--- src/rtl/life_pkg.sv ---
// rtl/life_pkg.sv - shared types and default rule masks for the Game-of-Life row engine
package life_pkg;

  localparam logic [8:0] RULE_B3S23_BIRTH   = 9'b000001000;
  localparam logic [8:0] RULE_B3S23_SURVIVE = 9'b000001100;

  typedef enum logic [1:0] {
    IDLE,
    RUN,
    FLUSH
  } state_e;

endpackage

--- src/rtl/life_cell_rule.sv ---
// rtl/life_cell_rule.sv - next state of one cell from its 8 neighbours and the active rule masks
module life_cell_rule
  import life_pkg::*;
(
  input  logic [7:0] nbr_i,
  input  logic       self_i,
  input  logic [8:0] birth_mask_i,
  input  logic [8:0] survive_mask_i,
  output logic       next_o
);

  logic [3:0] live_cnt;

  always_comb begin
    live_cnt = '0;
    for (int k = 0; k < 8; k++) begin
      live_cnt = live_cnt + {3'b000, nbr_i[k]};
    end
  end

  assign next_o = self_i ? survive_mask_i[live_cnt] : birth_mask_i[live_cnt];

endmodule

--- src/rtl/life_row_engine.sv ---
// rtl/life_row_engine.sv - streaming one-generation Game-of-Life engine, one row per handshake
module life_row_engine
  import life_pkg::*;
#(
  parameter int WIDTH = 16,
  parameter bit WRAP  = 1'b0,
  parameter int GEN_W = 16
) (
  input  logic             clk,
  input  logic             rst_n,
  input  logic             in_valid,
  output logic             in_ready,
  input  logic [WIDTH-1:0] in_row,
  input  logic             in_sof,
  input  logic             in_eof,
  input  logic [8:0]       birth_mask,
  input  logic [8:0]       survive_mask,
  output logic             out_valid,
  input  logic             out_ready,
  output logic [WIDTH-1:0] out_row,
  output logic             out_last,
  output logic             frame_err,
  output logic [GEN_W-1:0] gen_count
);

  state_e           state_q, state_d;
  logic [WIDTH-1:0] prev_q, prev_d, cur_q, cur_d;
  logic [8:0]       birth_q, birth_d, surv_q, surv_d;
  logic             out_valid_q, out_valid_d, out_last_q, out_last_d;
  logic [WIDTH-1:0] out_row_q, out_row_d;
  logic             frame_err_q, frame_err_d;
  logic [GEN_W-1:0] gen_q, gen_d;

  logic             slot_free, accept;
  logic [WIDTH-1:0] below_row, next_row;
  logic [WIDTH+1:0] ext_a, ext_m, ext_b;

  assign slot_free = !out_valid_q || out_ready;
  assign accept    = in_valid && in_ready;
  // While flushing, the row below the last row is the dead vertical edge.
  assign below_row = (state_q == RUN) ? in_row : '0;

  // Rows padded by one cell each side; padding is the opposite edge when wrapping.
  assign ext_a = {WRAP ? prev_q[0] : 1'b0, prev_q, WRAP ? prev_q[WIDTH-1] : 1'b0};
  assign ext_m = {WRAP ? cur_q[0] : 1'b0, cur_q, WRAP ? cur_q[WIDTH-1] : 1'b0};
  assign ext_b = {WRAP ? below_row[0] : 1'b0, below_row, WRAP ? below_row[WIDTH-1] : 1'b0};

  for (genvar i = 0; i < WIDTH; i++) begin : g_cell
    life_cell_rule u_cell (
      .nbr_i          ({ext_a[i], ext_a[i+1], ext_a[i+2], ext_m[i], ext_m[i+2],
                        ext_b[i], ext_b[i+1], ext_b[i+2]}),
      .self_i         (cur_q[i]),
      .birth_mask_i   (birth_q),
      .survive_mask_i (surv_q),
      .next_o         (next_row[i])
    );
  end

  always_comb begin
    case (state_q)
      IDLE:    in_ready = 1'b1;
      RUN:     in_ready = slot_free;
      default: in_ready = 1'b0;
    endcase
  end

  always_comb begin
    state_d     = state_q;
    prev_d      = prev_q;
    cur_d       = cur_q;
    birth_d     = birth_q;
    surv_d      = surv_q;
    out_valid_d = out_valid_q && !out_ready;
    out_row_d   = out_row_q;
    out_last_d  = out_last_q;
    frame_err_d = 1'b0;
    gen_d       = gen_q;
    if (out_valid_q && out_ready && out_last_q) begin
      gen_d = gen_q + GEN_W'(1);
    end
    case (state_q)
      IDLE: begin
        if (accept) begin
          if (in_sof) begin
            prev_d  = '0;
            cur_d   = in_row;
            birth_d = birth_mask;
            surv_d  = survive_mask;
            state_d = in_eof ? FLUSH : RUN;
          end else begin
            frame_err_d = 1'b1;
          end
        end
      end
      RUN: begin
        if (accept) begin
          out_valid_d = 1'b1;
          out_row_d   = next_row;
          out_last_d  = 1'b0;
          prev_d      = cur_q;
          cur_d       = in_row;
          frame_err_d = in_sof;
          if (in_eof) begin
            state_d = FLUSH;
          end
        end
      end
      FLUSH: begin
        if (slot_free) begin
          out_valid_d = 1'b1;
          out_row_d   = next_row;
          out_last_d  = 1'b1;
          state_d     = IDLE;
        end
      end
      default: state_d = IDLE;
    endcase
  end

  always_ff @(posedge clk) begin
    if (!rst_n) begin
      state_q     <= IDLE;
      prev_q      <= '0;
      cur_q       <= '0;
      birth_q     <= RULE_B3S23_BIRTH;
      surv_q      <= RULE_B3S23_SURVIVE;
      out_valid_q <= 1'b0;
      out_row_q   <= '0;
      out_last_q  <= 1'b0;
      frame_err_q <= 1'b0;
      gen_q       <= '0;
    end else begin
      state_q     <= state_d;
      prev_q      <= prev_d;
      cur_q       <= cur_d;
      birth_q     <= birth_d;
      surv_q      <= surv_d;
      out_valid_q <= out_valid_d;
      out_row_q   <= out_row_d;
      out_last_q  <= out_last_d;
      frame_err_q <= frame_err_d;
      gen_q       <= gen_d;
    end
  end

  assign out_valid = out_valid_q;
  assign out_row   = out_row_q;
  assign out_last  = out_last_q;
  assign frame_err = frame_err_q;
  assign gen_count = gen_q;

endmodule

--- config.mk ---
export PLATFORM = ihp-sg13g2
export DESIGN_NAME = life_row_engine
export DESIGN_NICKNAME = d
export VERILOG_FILES = /design/src/rtl/life_pkg.sv /design/src/rtl/life_cell_rule.sv /design/src/rtl/life_row_engine.sv
export SDC_FILE = /design/constraint.sdc
export NUM_CORES = 1
export LEC_CHECK = 0
export BUFFER_PORTS_ARGS = -buffer_cell sg13g2_buf_4
export CAP_MARGIN = 20
export CORE_MARGIN = 20
export CORE_UTILIZATION = 41
export DETAILED_ROUTE_END_ITERATION = 12
export PLACE_DENSITY = 0.62
export REMOVE_ABC_BUFFERS = 1
export SYNTH_ARGS = -nofsm -noshare
export SYNTH_HDL_FRONTEND = slang
export SYNTH_SLANG_ARGS = --single-unit
--- constraint.sdc ---
create_clock -name clk -period 6.39 [get_ports clk]
set_clock_uncertainty 0.2 [all_clocks]
set_input_delay 0.639 -clock clk [delete_from_list [all_inputs] [get_ports clk]]
set_output_delay 0.639 -clock clk [all_outputs]
set_load 0.02 [all_outputs]
-- Word level (Yosys, flattened, before mapping)
Index checks and enable logic that the tools add are counted.
- add/sub/neg operators: 106
- $mul: 0
- divide/modulo/power cells: 0
- magnitude comparators: 16
- equality and inequality tests: 7
- shift-type cells: 0
- mux-type cells: 110
- bitwise gates (word level): 0
- reductions and logical operators: 14
- operator list (kind ; count):
    adder 4 x 1 -> 4 bit ; 89
    2-to-1 mux 16 bit ; 9
    binary-select mux 1 bit (select 4 bit) ; 32
    one-hot mux 16 bit (2 select lines) ; 3
    less-than comparator 4 x 5 -> 1 bit (second input constant) ; 16
    2-to-1 mux 1 bit ; 55
    adder 1 x 1 -> 2 bit ; 15
    adder 16 x 1 -> 16 bit (second input constant) ; 1
    2-to-1 mux 2 bit ; 6
    != test 2 bit (second input constant) ; 5
    one-hot mux 1 bit (2 select lines) ; 4
    one-hot mux 2 bit (3 select lines) ; 1
    AND reduction 3 bit ; 2
    AND reduction 5 bit ; 1
    logical AND 1 bit ; 4
    AND reduction 4 bit ; 1
    nonzero test 2 bit ; 2
    adder 2 x 1 -> 3 bit ; 1
    == test 2 x 1 -> 1 bit (second input constant) ; 1
    == test 2 bit (second input constant) ; 1
    zero test 1 bit ; 2
    zero test 2 bit ; 1
    logical OR 1 bit ; 1
- bits in registers: 87
- latch bits: 0
- bits in writable memories: 0
- ROM bits: 0
- word-level logic and storage cells: 263
- memories kept: 0

-- Longest topological paths before layout
Gate-level depths: netlist (run 1).
- depth after elaboration: 14
- mapped depth: 18
- depth with buffers taken out: 11

-- Cells and area by module
Synthesis (run 1) repeated with hierarchy kept, for this count alone.
- cells, all modules: 1939
- area, all modules: 23503.1 um^2
- modules (own cells, without submodules) (module ; times used ; cells an instance ; area each (um^2) ; seq. area each (um^2)):
    life_cell_rule ; 16 ; 94 ; 1003.3 ; 0.0
    life_row_engine ; 1 ; 435 ; 7449.9 ; 4262.0

-- Worst setup path after synthesis (run 1)
No wires, ideal clock.
- path type: input to register
- from: input port in_row[4]
- to: register out_row_q[4] (netlist: out_row[4])
- library setup time: 124 ps
- arrival: 2331 ps
- required time: 6066 ps
- path slack: 3735 ps
- cell stages on the path: 13
- cells stage by stage: buf_4 > xor2_1 > buf_2 > xnor2_1 > a22oi_1 > o21ai_1 > nand3b_1 > nand4_1 > xor2_1 > mux4_1 > mux4_1 > nor3_2 > nor4_1
- cells in the longest elaborated chain, start to end: 13
- ends and longest elaborated chain (element ; RTL line ; text):
    start: declaration ; life_row_engine.sv:13 ; input logic [WIDTH-1:0] in_row,
    2-to-1 mux 16 bit * ; life_row_engine.sv:41 ; assign below_row = (state_q == RUN) ? in_row : '0;
    adder 1 x 1 -> 2 bit * ; life_cell_rule.sv:17 ; live_cnt = live_cnt + {3'b000, nbr_i[k]};
    adder 4 x 1 -> 4 bit * (6 in a row) ; life_cell_rule.sv:17 ;
    binary-select mux 1 bit (select 4 bit) ; life_cell_rule.sv:21 ; assign next_o = self_i ? survive_mask_i[live_cnt] : birth_mask_i[live_cnt];
    2-to-1 mux 1 bit (not written as such) ; life_cell_rule.sv:21 ;
    2-to-1 mux 1 bit * ; life_cell_rule.sv:21 ;
    2-to-1 mux 16 bit, on equally long branches ; life_row_engine.sv:109, life_row_engine.sv:96 ;
    one-hot mux 16 bit (2 select lines) * ; life_row_engine.sv:81 ; case (state_q)
    end signal: assignment ; life_row_engine.sv:139 ; out_row_q <= out_row_d;
    end: declaration ; life_row_engine.sv:30 ; logic [WIDTH-1:0] out_row_q, out_row_d;
Every way passes the cells marked *; elsewhere a longest branch is shown, timed or not. The select of a mux whose other input is x is not followed.
A chain may end at the register's enable or synchronous reset.

-- Worst setup path in the final report (run 1)
- from: register state_q[0]
- to: register out_row_q[6] (netlist: out_row[6])
- cells in the longest elaborated chain, start to end: 14
- ends and longest elaborated chain (element ; RTL line ; text):
    start: declaration ; life_row_engine.sv:26 ; state_e state_q, state_d;
    start signal: assignment ; life_row_engine.sv:133 ; state_q <= state_d;
    == test 2 x 1 -> 1 bit ; life_row_engine.sv:41, life_row_engine.sv:60, life_row_engine.sv:81 ;
    2-to-1 mux 16 bit ; life_row_engine.sv:41 ;
    adder 1 x 1 -> 2 bit ; life_cell_rule.sv:17 ;
    adder 4 x 1 -> 4 bit (6 in a row) ; life_cell_rule.sv:17 ;
    binary-select mux 1 bit (select 4 bit) ; life_cell_rule.sv:21 ;
    2-to-1 mux 1 bit (not written as such) ; life_cell_rule.sv:21 ;
    2-to-1 mux 1 bit ; life_cell_rule.sv:21 ;
    2-to-1 mux 16 bit, on equally long branches ; life_row_engine.sv:109, life_row_engine.sv:96 ;
    one-hot mux 16 bit (2 select lines) ; life_row_engine.sv:81 ;
Several ways; a longest one is shown, not always the timed one. The select of a mux whose other input is x is not followed.

==> reports/qor.csv, run 1 <==
metric;value;unit
dpl.hpwl;39.99;mm
status;complete, but fails checks;
dr_total_vias;12059;
power.clock.fraction;33.7;%
final_nets;1836;
drc;0;
n_antenna_cell;0;
cts_resized;0;
clockBufferDepth;2;
slew_headroom;74.83;%
cp_max_fo;8;
path_cells;nor2b_2 > buf_1 > buf_1 > buf_1 > buf_1 > buf_1 > a21oi_1 > nor3_2 > a221oi_1 > or2_1 > a21oi_1 > buf_1 > mux2_1 > inv_1 > a221oi_1 > nand4_1 > a21oi_1;
htreeDepth;4;
wl_metal2;24.86;mm
wl_metal3;23.25;mm
synthesis.area;21390;um2
endpoint_kind;register;
antenna_left;0;
clkLatencyLatePin;0.31;ns
layout_setup_ws;3.289;ns
cpPeakStageDelay;0.20;ns
power_density;76.34;nW/um2
grt_use_total;9.006;%
cp_common_cell;buf_1;
die_height;268.4;um
post_synth.cell_area_avg;12.51;um2
worst_pin_slew;0.6310;ns
worstSetupPathType;reg2reg;
p_int;0.001310;W
power_switching_share;24.58;%
grt_pass1_wl;77.55;mm
cts_buffers;17;
grt_overflow;0;
place_worst_setup_slack;3.218;ns
syn_to_final_growth;6.532;%
fmax;322.5;MHz
io_pins;76;
tns;0;ns
synthCells;1710;
port_buffers;75;
drive_gt1_share;6.378;%
row_count;59;
wl_metal4;2.034;mm
rsz0062_at_grt;no;
placeableCoreArea;50850;um2
drt_wl_total;50.31;mm
post_drt_via_cell_ratio;6.688;
die_w;268.4;um
clk_pin_slew_worst_paths;0.03;ns
required;6.37;ns
drv_slew;0;
avgRoutedWirePerCell;27.90;um
cts_hold_buf;0;
period_share;48.52;%
drtIter0Drc;870;
hold_class;reg2reg;
setup-violations-final;0;
first_pass_iters;4;
drv_fanout;1;
maxCapViolCount;0;
cts_setup_buffers;0;
grt_max_degree;17;
p_switching;0.0004275;W
fin_crit;3.101;ns
worstPathArrival;3.08;ns
comb_power_share;22.0;%
antenna_found_initial;0;
cp.buffers_inverters;7;
p_seq_share;44.3;%
place.gp.congestion;0.5348;
final_area;22790;um2
hold_violations;0;
dieArea;72040;um2
cts_tree;done;
cp_slowest_cell;buf_1;
irDropWorstVdd;1.642;mV
fillers;3214;
critPathLaunchType;register;
cts_sinks;87;
initial_utilization;42.06;%
cts_root_buffer;buf_8;
yosysSeqAreaShare;19.93;%
cp_top_family;buffers and inverters;
placed_cell_area;21990;um2
yosysUniqueCellTypes;39;
ys_ff_latch;87;
tap_cells;0;
grt_pass1_vias;11511;
failed_checks;max-fanout violations;
yosysWarningCount;1;
leakage;1837;nW
[synthesized netlist by cell type, drive strengths merged]
library cell  number  area, um2
a21o              27      342.9
a21oi            159       1448
a221oi            40      580.6
a22oi             44      477.3
and2              44      399.2
and3              16      203.2
and4              13      188.7
buf              251       2253
dfrbpq            87       4262
inv               60      328.4
mux2              40      725.8
mux4              44       1677
nand2            184       1346
nand2b            47      426.4
nand3             59      535.2
nand3b             9      114.3
nand4             21      228.6
nor2             144       1045
nor2b             15      139.7
nor3              65      647.7
nor4              15      185.1
o21ai            129       1170
or2               29      263.1
or3               18      228.6
or4                4      58.06
tiehi              1      7.258
xnor2            104       1510
xor2              41      595.1
[final timing paths]
kind | start | endpoint | slack [ns] | cells after the start
worst max-delay path | state_q[0]$_SDFFE_PN0P_ | out_row[6]$_SDFFE_PN0P_ | 3.29 | 17
worst min register to register | cur_q[15]$_SDFFE_PN0P_ | cur_q[15]$_SDFFE_PN0P_ | 0.09 | 2
worst max register to register | state_q[0]$_SDFFE_PN0P_ | out_row[6]$_SDFFE_PN0P_ | 3.29 | 17
worst min-delay path | cur_q[15]$_SDFFE_PN0P_ | cur_q[15]$_SDFFE_PN0P_ | 0.09 | 2
[flip-flops by register name, summed over array words and instances (netlist names), 2 cells and up]
register and flops:
cur_q 16, out_row 16, state_q 2, prev_q 16, gen_count 16, birth_q 9, surv_q 9
[per-stage QoR]
step                      util, %  total power (W)  hold slack, ns  std cells
after floorplan                 -         0.001039          0.1218       1545
after global placement      43.24         0.001150         0.08345       1777
after detailed placement    43.24         0.001154         0.08891       1777
after CTS                   44.81         0.001747         0.09736       1803
after global routing        44.81         0.001806          0.1281       1803
final                       44.81         0.001739         0.09089       1803
[power groups by stage]
stage	clock network, W	registers [W]	logic [W]
3_3_place_gp	0	0.000777	0.000373
3_5_place_dp	0	0.000777	0.000376
6_report	0.000586	0.000770	0.000383
5_1_grt	0.000620	0.000772	0.000414
2_1_floorplan	0	0.000786	0.000253
4_1_cts	0.000599	0.000770	0.000378
[final cells by class]
| class | count | area (um2) | share of cell area, % |
|---|---|---|---|
| inverters | 60 | 328.4 | 1.441 |
| clock buffers | 17 | 749.3 | 3.289 |
| tie cells | 87 | 631.4 | 2.771 |
| multi-input cells | 1311 | 14540 | 63.80 |
| repair buffers | 232 | 2228 | 9.779 |
| flip-flops and latches | 87 | 4262 | 18.71 |
| clock inverters | 9 | 48.99 | 0.2150 |
[layer usage]
| layer | track usage, % | part of all wire, % | up-vias |
|---|---|---|---|
| Metal1 | - | - | 6060 |
| Metal2 | 21.57 | 49 | 5601 |
| Metal3 | 15.04 | 46 | 388 |
| Metal4 | 0 | 4.0 | 10 |
| Metal5 | 0.05700 | 0.33 | - |
[kinds of logic (layout without fill, tap and decap cells)]
logic type,after synthesis,count (layout),share of synthesized area (%)
other,1,87,0.03394
AND/OR/NAND/NOR,683,683,28.10
buffers and inverters,311,318,12.07
flip-flops,87,87,19.93
multiplexers,84,84,11.23
XOR/XNOR,145,145,9.841
AO/OA/AOI/OAI,399,399,18.79
[worst register-to-register path, stage by stage (launching register included)]
cell      delay (ns)
dfrbpq_1        0.19
nor2b_2         0.18
buf_1           0.18
buf_1           0.18
buf_1           0.20
buf_1           0.20
buf_1           0.19
a21oi_1         0.15
nor3_2          0.20
a221oi_1        0.13
or2_1           0.13
a21oi_1         0.14
buf_1           0.19
mux2_1          0.14
inv_1           0.03
a221oi_1        0.12
nand4_1         0.13
a21oi_1         0.08
[layout by cell type (no fill, tap or decap), types with 2 or more instances in the layout]
cell type and n:
and2_1 44, and3_1 9, nand2b_1 47, and4_1 13
nor3_2 8, mux4_1 44, nor2_1 144, o21ai_1 129
buf_4 75, a221oi_1 40, or3_1 18, nand2_1 181
nor2b_1 14, nor3_1 57, and3_2 7, or4_1 4
buf_16 16, nand4_1 21, nor4_1 13, nand2_2 3
xnor2_1 104, or2_1 29, mux2_1 40, inv_1 68
a22oi_1 44, dfrbpq_1 87, buf_1 157, nand3b_1 9
nor4_2 2, xor2_1 41, nand3_1 59, tiehi 87
a21o_1 27, a21oi_1 158
No activity file was read; power rests on OpenSTA's default activity.
==> run 2: changes to the inputs <==
==> constraint.sdc (replaced) <==
create_clock -name clk -period 3.2 [get_ports clk]
set_clock_uncertainty 0.2 [all_clocks]
set_input_delay 0.32 -clock clk [delete_from_list [all_inputs] [get_ports clk]]
set_output_delay 0.32 -clock clk [all_outputs]
set_load 0.02 [all_outputs]
==> run 2 against run 1 <==
  * The flow still finishes with violations (max-fanout violations)
  * Setup slack lost 3.0 ns
  * Register-to-register slack lost 2.8 ns
  * Worst hold slack got worse by 0.058 ns
  * Die area stayed put
  * Cell count up 1.9%
  * Final area up 2.3%
  * Clock power up 100%
  * Core utilization increased by 1.0 points
  * Critical path depth decreased by 3
  * Combinational power is 110% higher
==> reports/qor.csv, run 2 (synthesized netlist as in run 1, its figures left out) <==
metric;value;unit
status;complete, but fails checks;
failed_checks;max-fanout violations;
worst_pin_slew;0.6417;ns
final_nets;1871;
grt_overflow;0;
ff_latch_area;4262;um2
r2r_slack;0.47;ns
drive_gt1_share;6.692;%
clk_pin_slew_worst_paths;0.03;ns
cts_tree;done;
cp_common_cell;o21ai_1;
n_antenna_cell;0;
hold_ws;0.03268;ns
syn_to_final_growth;8.941;%
leakage;1828;nW
required;3.19;ns
tns;0;ns
htreeDepth;4;
first_pass_iters;5;
whs_endpoint;cur_q[15]$_SDFFE_PN0P_;
worstPathArrival;2.86;ns
r2r_end;out_row[1]$_SDFFE_PN0P_;
worst-path-stages;14;
power_density;150.7;nW/um2
fillers;3129;
cts_sinks;87;
fmax;348.2;MHz
port_buffers;75;
drt_wl_total;51.09;mm
io_pins;76;
reg2reg_depth;12;
cts_root_buffer;buf_8;
critPathLaunchType;primary input;
grt_use_total;9.209;%
grtUsagemetal4;0.1550;%
row_count;59;
layout_common_cells;nand2_1 (181), buf_1 (160), a21oi_1 (158);
hold_class;in2reg;
final_area;23300;um2
grt_use_metal3;15.43;%
drtIter0Drc;802;
grt_pass1_vias;11726;
final_common_cell;nand2_1;
worstSetupPathType;in2reg;
cp_top_family;XOR/XNOR gates;
initial_utilization;42.06;%
grtUsagemetal2;21.91;%
cts_buffers;17;
clockBufferDepth;2;
fin_crit;2.872;ns
cp_slowest_cell;dlygate4sd3_1;
layout_setup_ws;0.3284;ns
top_usage_layer;Metal2;
rsz0062_at_grt;no;
clkLatencyLatePin;0.30;ns
cp_max_fo;6;
multi_input_area;14540;um2
antenna_left;0;
slew_headroom;74.41;%
post_drt_via_cell_ratio;6.616;
dr_total_vias;12161;
path_cells;dlygate4sd3_1 > buf_4 > buf_1 > xor2_1 > a21o_1 > a22oi_1 > o21ai_1 > nor2_1 > or4_1 > xnor2_1 > mux4_1 > mux2_1 > o21ai_1 > o21ai_1;
p_total;0.003511;W
min-delay-start;in_row[15];
place_worst_setup_slack;0.4251;ns
place.gp.congestion;0.5260;
tap_cells;0;
hold_violations;0;
placed_cell_area;22110;um2
setup-violations-final;0;
dpl.hpwl;39.95;mm
grt_pass1_wl;79.49;mm
rr_startpoint;state_q[0]$_SDFFE_PN0P_;
endpoint_kind;register;
period_share;89.74;%
drc;0;
grt_max_degree;17;
die_height;268.4;um
drv_fanout;1;
dieArea;72040;um2
cp.buffers_inverters;3;
avgRoutedWirePerCell;27.79;um
cts_resized;0;
cpPeakStageDelay;0.35;ns
hold_path_depth;3;
antenna_found_initial;0;
irDropWorstVdd;1.924;mV
drv_slew;0;
die_w;268.4;um
maxCapViolCount;0;
placeableCoreArea;50850;um2
## run 2: through the flow
| stage | instances | utilization (%) |
|---|---|---|
| CTS | 1837 | 45.79 |
| floorplan | 1545 | - |
| detailed placement | 1788 | 43.48 |
| global placement | 1788 | 43.48 |
| global route | 1838 | 45.82 |
| finish | 1838 | 45.82 |
## run 2: area by class of cell
class | instances | share of cell area (%)
clock buffer | 17 | 3.216
clock inverter | 9 | 0.2102
inverter | 60 | 1.409
multi-input combinational | 1311 | 62.39
sequential | 87 | 18.29
tie | 87 | 2.710
timing repair buffer | 267 | 11.77
## run 2: worst max path at each step
| stage | start | endpoint | slack [ns] |
|---|---|---|---|
| 2_1_floorplan | state_q[0]$_SDFFE_PN0P_ | out_row[10]$_SDFFE_PN0P_ | -0.02 |
| 3_3_place_gp | in_row[4] | out_row[4]$_SDFFE_PN0P_ | 0.47 |
| 3_5_place_dp | in_row[7] | out_row[7]$_SDFFE_PN0P_ | 0.43 |
| 4_1_cts | in_row[7] | out_row[7]$_SDFFE_PN0P_ | 0.38 |
| 5_1_grt | in_row[7] | out_row[7]$_SDFFE_PN0P_ | 0.19 |
| 6_report | in_row[7] | out_row[7]$_SDFFE_PN0P_ | 0.33 |
## run 2: routing by layer
metal | vias to the layer above | routed length [um]
Metal4 | 16 | 2073
Metal3 | 387 | 23700
Metal1 | 6120 | -
Metal5 | - | 128
Metal2 | 5638 | 25180
## run 2: what timing repair did
item                      in CTS  in global routing
hold endpoints to repair      23                  1
hold buffers                  23                  1
setup buffers                  0                  0
## run 2: worst register-to-register path: stages (launching register included)
cell and delay [ns]:
dfrbpq_1 0.24, nand2b_1 0.28, buf_1 0.25, buf_1 0.18, o21ai_1 0.23, nand4_1 0.27, a221oi_1 0.19, nand2_1 0.08
xor2_1 0.24, mux4_1 0.20, a21oi_1 0.08, a21o_1 0.12, o21ai_1 0.05
## run 2: power breakdown
part | internal, W | switching, W | total (W)
registers | 0.00151 | 0.0000320 | 0.00154
clock network | 0.000758 | 0.000422 | 0.00118
logic | 0.000370 | 0.000419 | 0.000789
==> run 3: changes to the inputs <==
==> constraint.sdc (replaced) <==
create_clock -name clk -period 2.7 [get_ports clk]
set_clock_uncertainty 0.2 [all_clocks]
set_input_delay 0.27 -clock clk [delete_from_list [all_inputs] [get_ports clk]]
set_output_delay 0.27 -clock clk [all_outputs]
set_load 0.02 [all_outputs]
==> run 3 against run 2 <==
  * First-iteration DRC count down 7.0%
  * The flow still finishes with violations (max-fanout violations)
  * Sequential share of layout area down 0.19 points
  * Sequential power up 19%
  * Critical path depth unchanged
  * Clock power up 19%
  * Core utilization up 0.48 points
  * Highest routed layer unchanged
  * Cell count up 1.1%
  * Worst hold slack worse by 0.0051 ns
  * Register-to-register slack worse by 0.30 ns
  * Total power up 19%
  * Setup slack worse by 0.19 ns
  * Die area unchanged
==> reports/qor.csv, run 3 (synthesized netlist as in run 1, its figures left out) <==
metric;value;unit
drv_slew;0;
clockBufferDepth;2;
clk_pin_slew_worst_paths;0.03;ns
fillers;3190;
power_density;177.5;nW/um2
htreeDepth;4;
irDropWorstVdd;5.421;mV
fin_crit;2.557;ns
post_drt_via_cell_ratio;6.591;
setup-violations-final;0;
dpl.hpwl;40.39;mm
die_height;268.4;um
critPathLaunchType;primary input;
drt_wl_total;51.69;mm
comb_power_share;22.7;%
drtIter0Drc;746;
antenna_found_initial;0;
drive_gt1_share;7.477;%
reg2reg_depth;14;
hold_class;in2reg;
cts_tree;done;
drc;0;
io_pins;76;
fmax;391.1;MHz
grt_overflow;0;
grt_pass1_vias;11609;
utilization;46.30;%
p_int;0.003137;W
drv_fanout;1;
required;2.68;ns
power_switching_share;24.91;%
rsz0062_at_grt;no;
layout_common_cells;nand2_1 (181), buf_1 (160), a21oi_1 (158);
worst_pin_slew;0.4844;ns
grt_use_total;9.242;%
dieArea;72040;um2
p_switching;0.001041;W
worstPathArrival;2.54;ns
grt_pass1_wl;79.65;mm
die_w;268.4;um
initial_utilization;42.06;%
r2r_slack;0.17;ns
final_common_cell;nand2_1;
placeableCoreArea;50850;um2
cts_buffers;17;
tns;0;ns
p_seq_share;43.8;%
cts_root_buffer;buf_8;
endpoint_kind;register;
first_pass_iters;6;
maxCapViolCount;0;
tap_cells;0;
port_buffers;75;
grt_max_degree;17;
hold_violations;0;
row_count;59;
place.gp.congestion;0.5363;
worstSetupPathType;in2reg;
syn_to_final_growth;10.08;%
cp_max_fo;7;
dr_total_vias;12253;
clkLatencyLatePin;0.31;ns
hold_path_depth;4;
cts_sinks;87;
period_share;94.71;%
leakage;1798;nW
status;complete, but fails checks;
failed_checks;max-fanout violations;
n_antenna_cell;0;
slew_headroom;80.68;%
final_nets;1892;
avgRoutedWirePerCell;27.80;um
antenna_left;0;
power.clock.fraction;33.5;%
## run 3: cell type report
cell class,count,area (um2),area share (%)
multi-input combinational,1311,14540,61.74
sequential,87,4262,18.10
timing repair buffer,288,2987,12.68
clock buffer,17,749.3,3.183
tie,87,631.4,2.682
inverter,60,328.4,1.395
clock inverter,9,48.99,0.2081
## run 3: critical path, stage by stage
cell           delay [ns]
dlygate4sd3_1        0.35
buf_4                0.11
xor2_1               0.22
xnor2_1              0.18
a22oi_1              0.11
o21ai_1              0.20
nand3b_1             0.12
nand4_1              0.18
xor2_1               0.12
buf_2                0.13
mux4_1               0.23
mux4_1               0.20
nor3_2               0.07
nor4_1               0.05
## run 3: repair_timing
action	in CTS	in global routing
endpoints found under the setup margin	0	5
resized for setup	0	1
endpoints found under the hold margin	29	0
hold buffers	29	0
setup buffers	0	5
## run 3: stage by stage
stage          std cells  setup slack (ns)  power (W)  instance area, um2  hold WS [ns]
6_report            1859            0.1428   0.004180               23540       0.02760
5_1_grt             1859           0.01005   0.004340               23540       0.02376
4_1_cts             1854           0.02449   0.004185               23500       0.01171
3_5_place_dp        1799           0.07553   0.002752               22230        0.1101
3_3_place_gp        1799            0.1062   0.002738               22230        0.1021
2_1_floorplan       1545           -0.5193   0.002458               19760        0.1218
## run 3: routing by layer
metal / GRT usage [%] / vias up / wire length (um)
Metal5: 0 / - / 57
Metal4: 0.1907 / 4 / 2314
Metal3: 15.48 / 402 / 23960
Metal2: 21.96 / 5681 / 25350
Metal1: - / 6166 / -
## run 3: power by group through the flow
stage / Clock (W) / Sequential [W] / Combinational [W]
after floorplan: 0 / 0.00186 / 0.000598
after global placement: 0 / 0.00184 / 0.000893
after detailed placement: 0 / 0.00185 / 0.000906
after CTS: 0.00142 / 0.00183 / 0.000937
after global routing: 0.00148 / 0.00183 / 0.00103
final: 0.00140 / 0.00183 / 0.000950
## run 3: worst paths after layout
| check | startpoint | to |
|---|---|---|
| hold / removal | in_eof | state_q[0]$_SDFFE_PN0P_ |
| setup / recovery | in_row[5] | out_row[4]$_SDFFE_PN0P_ |
| hold reg to reg | cur_q[0]$_SDFFE_PN0P_ | cur_q[0]$_SDFFE_PN0P_ |
| setup reg to reg | state_q[0]$_SDFFE_PN0P_ | out_row[6]$_SDFFE_PN0P_ |
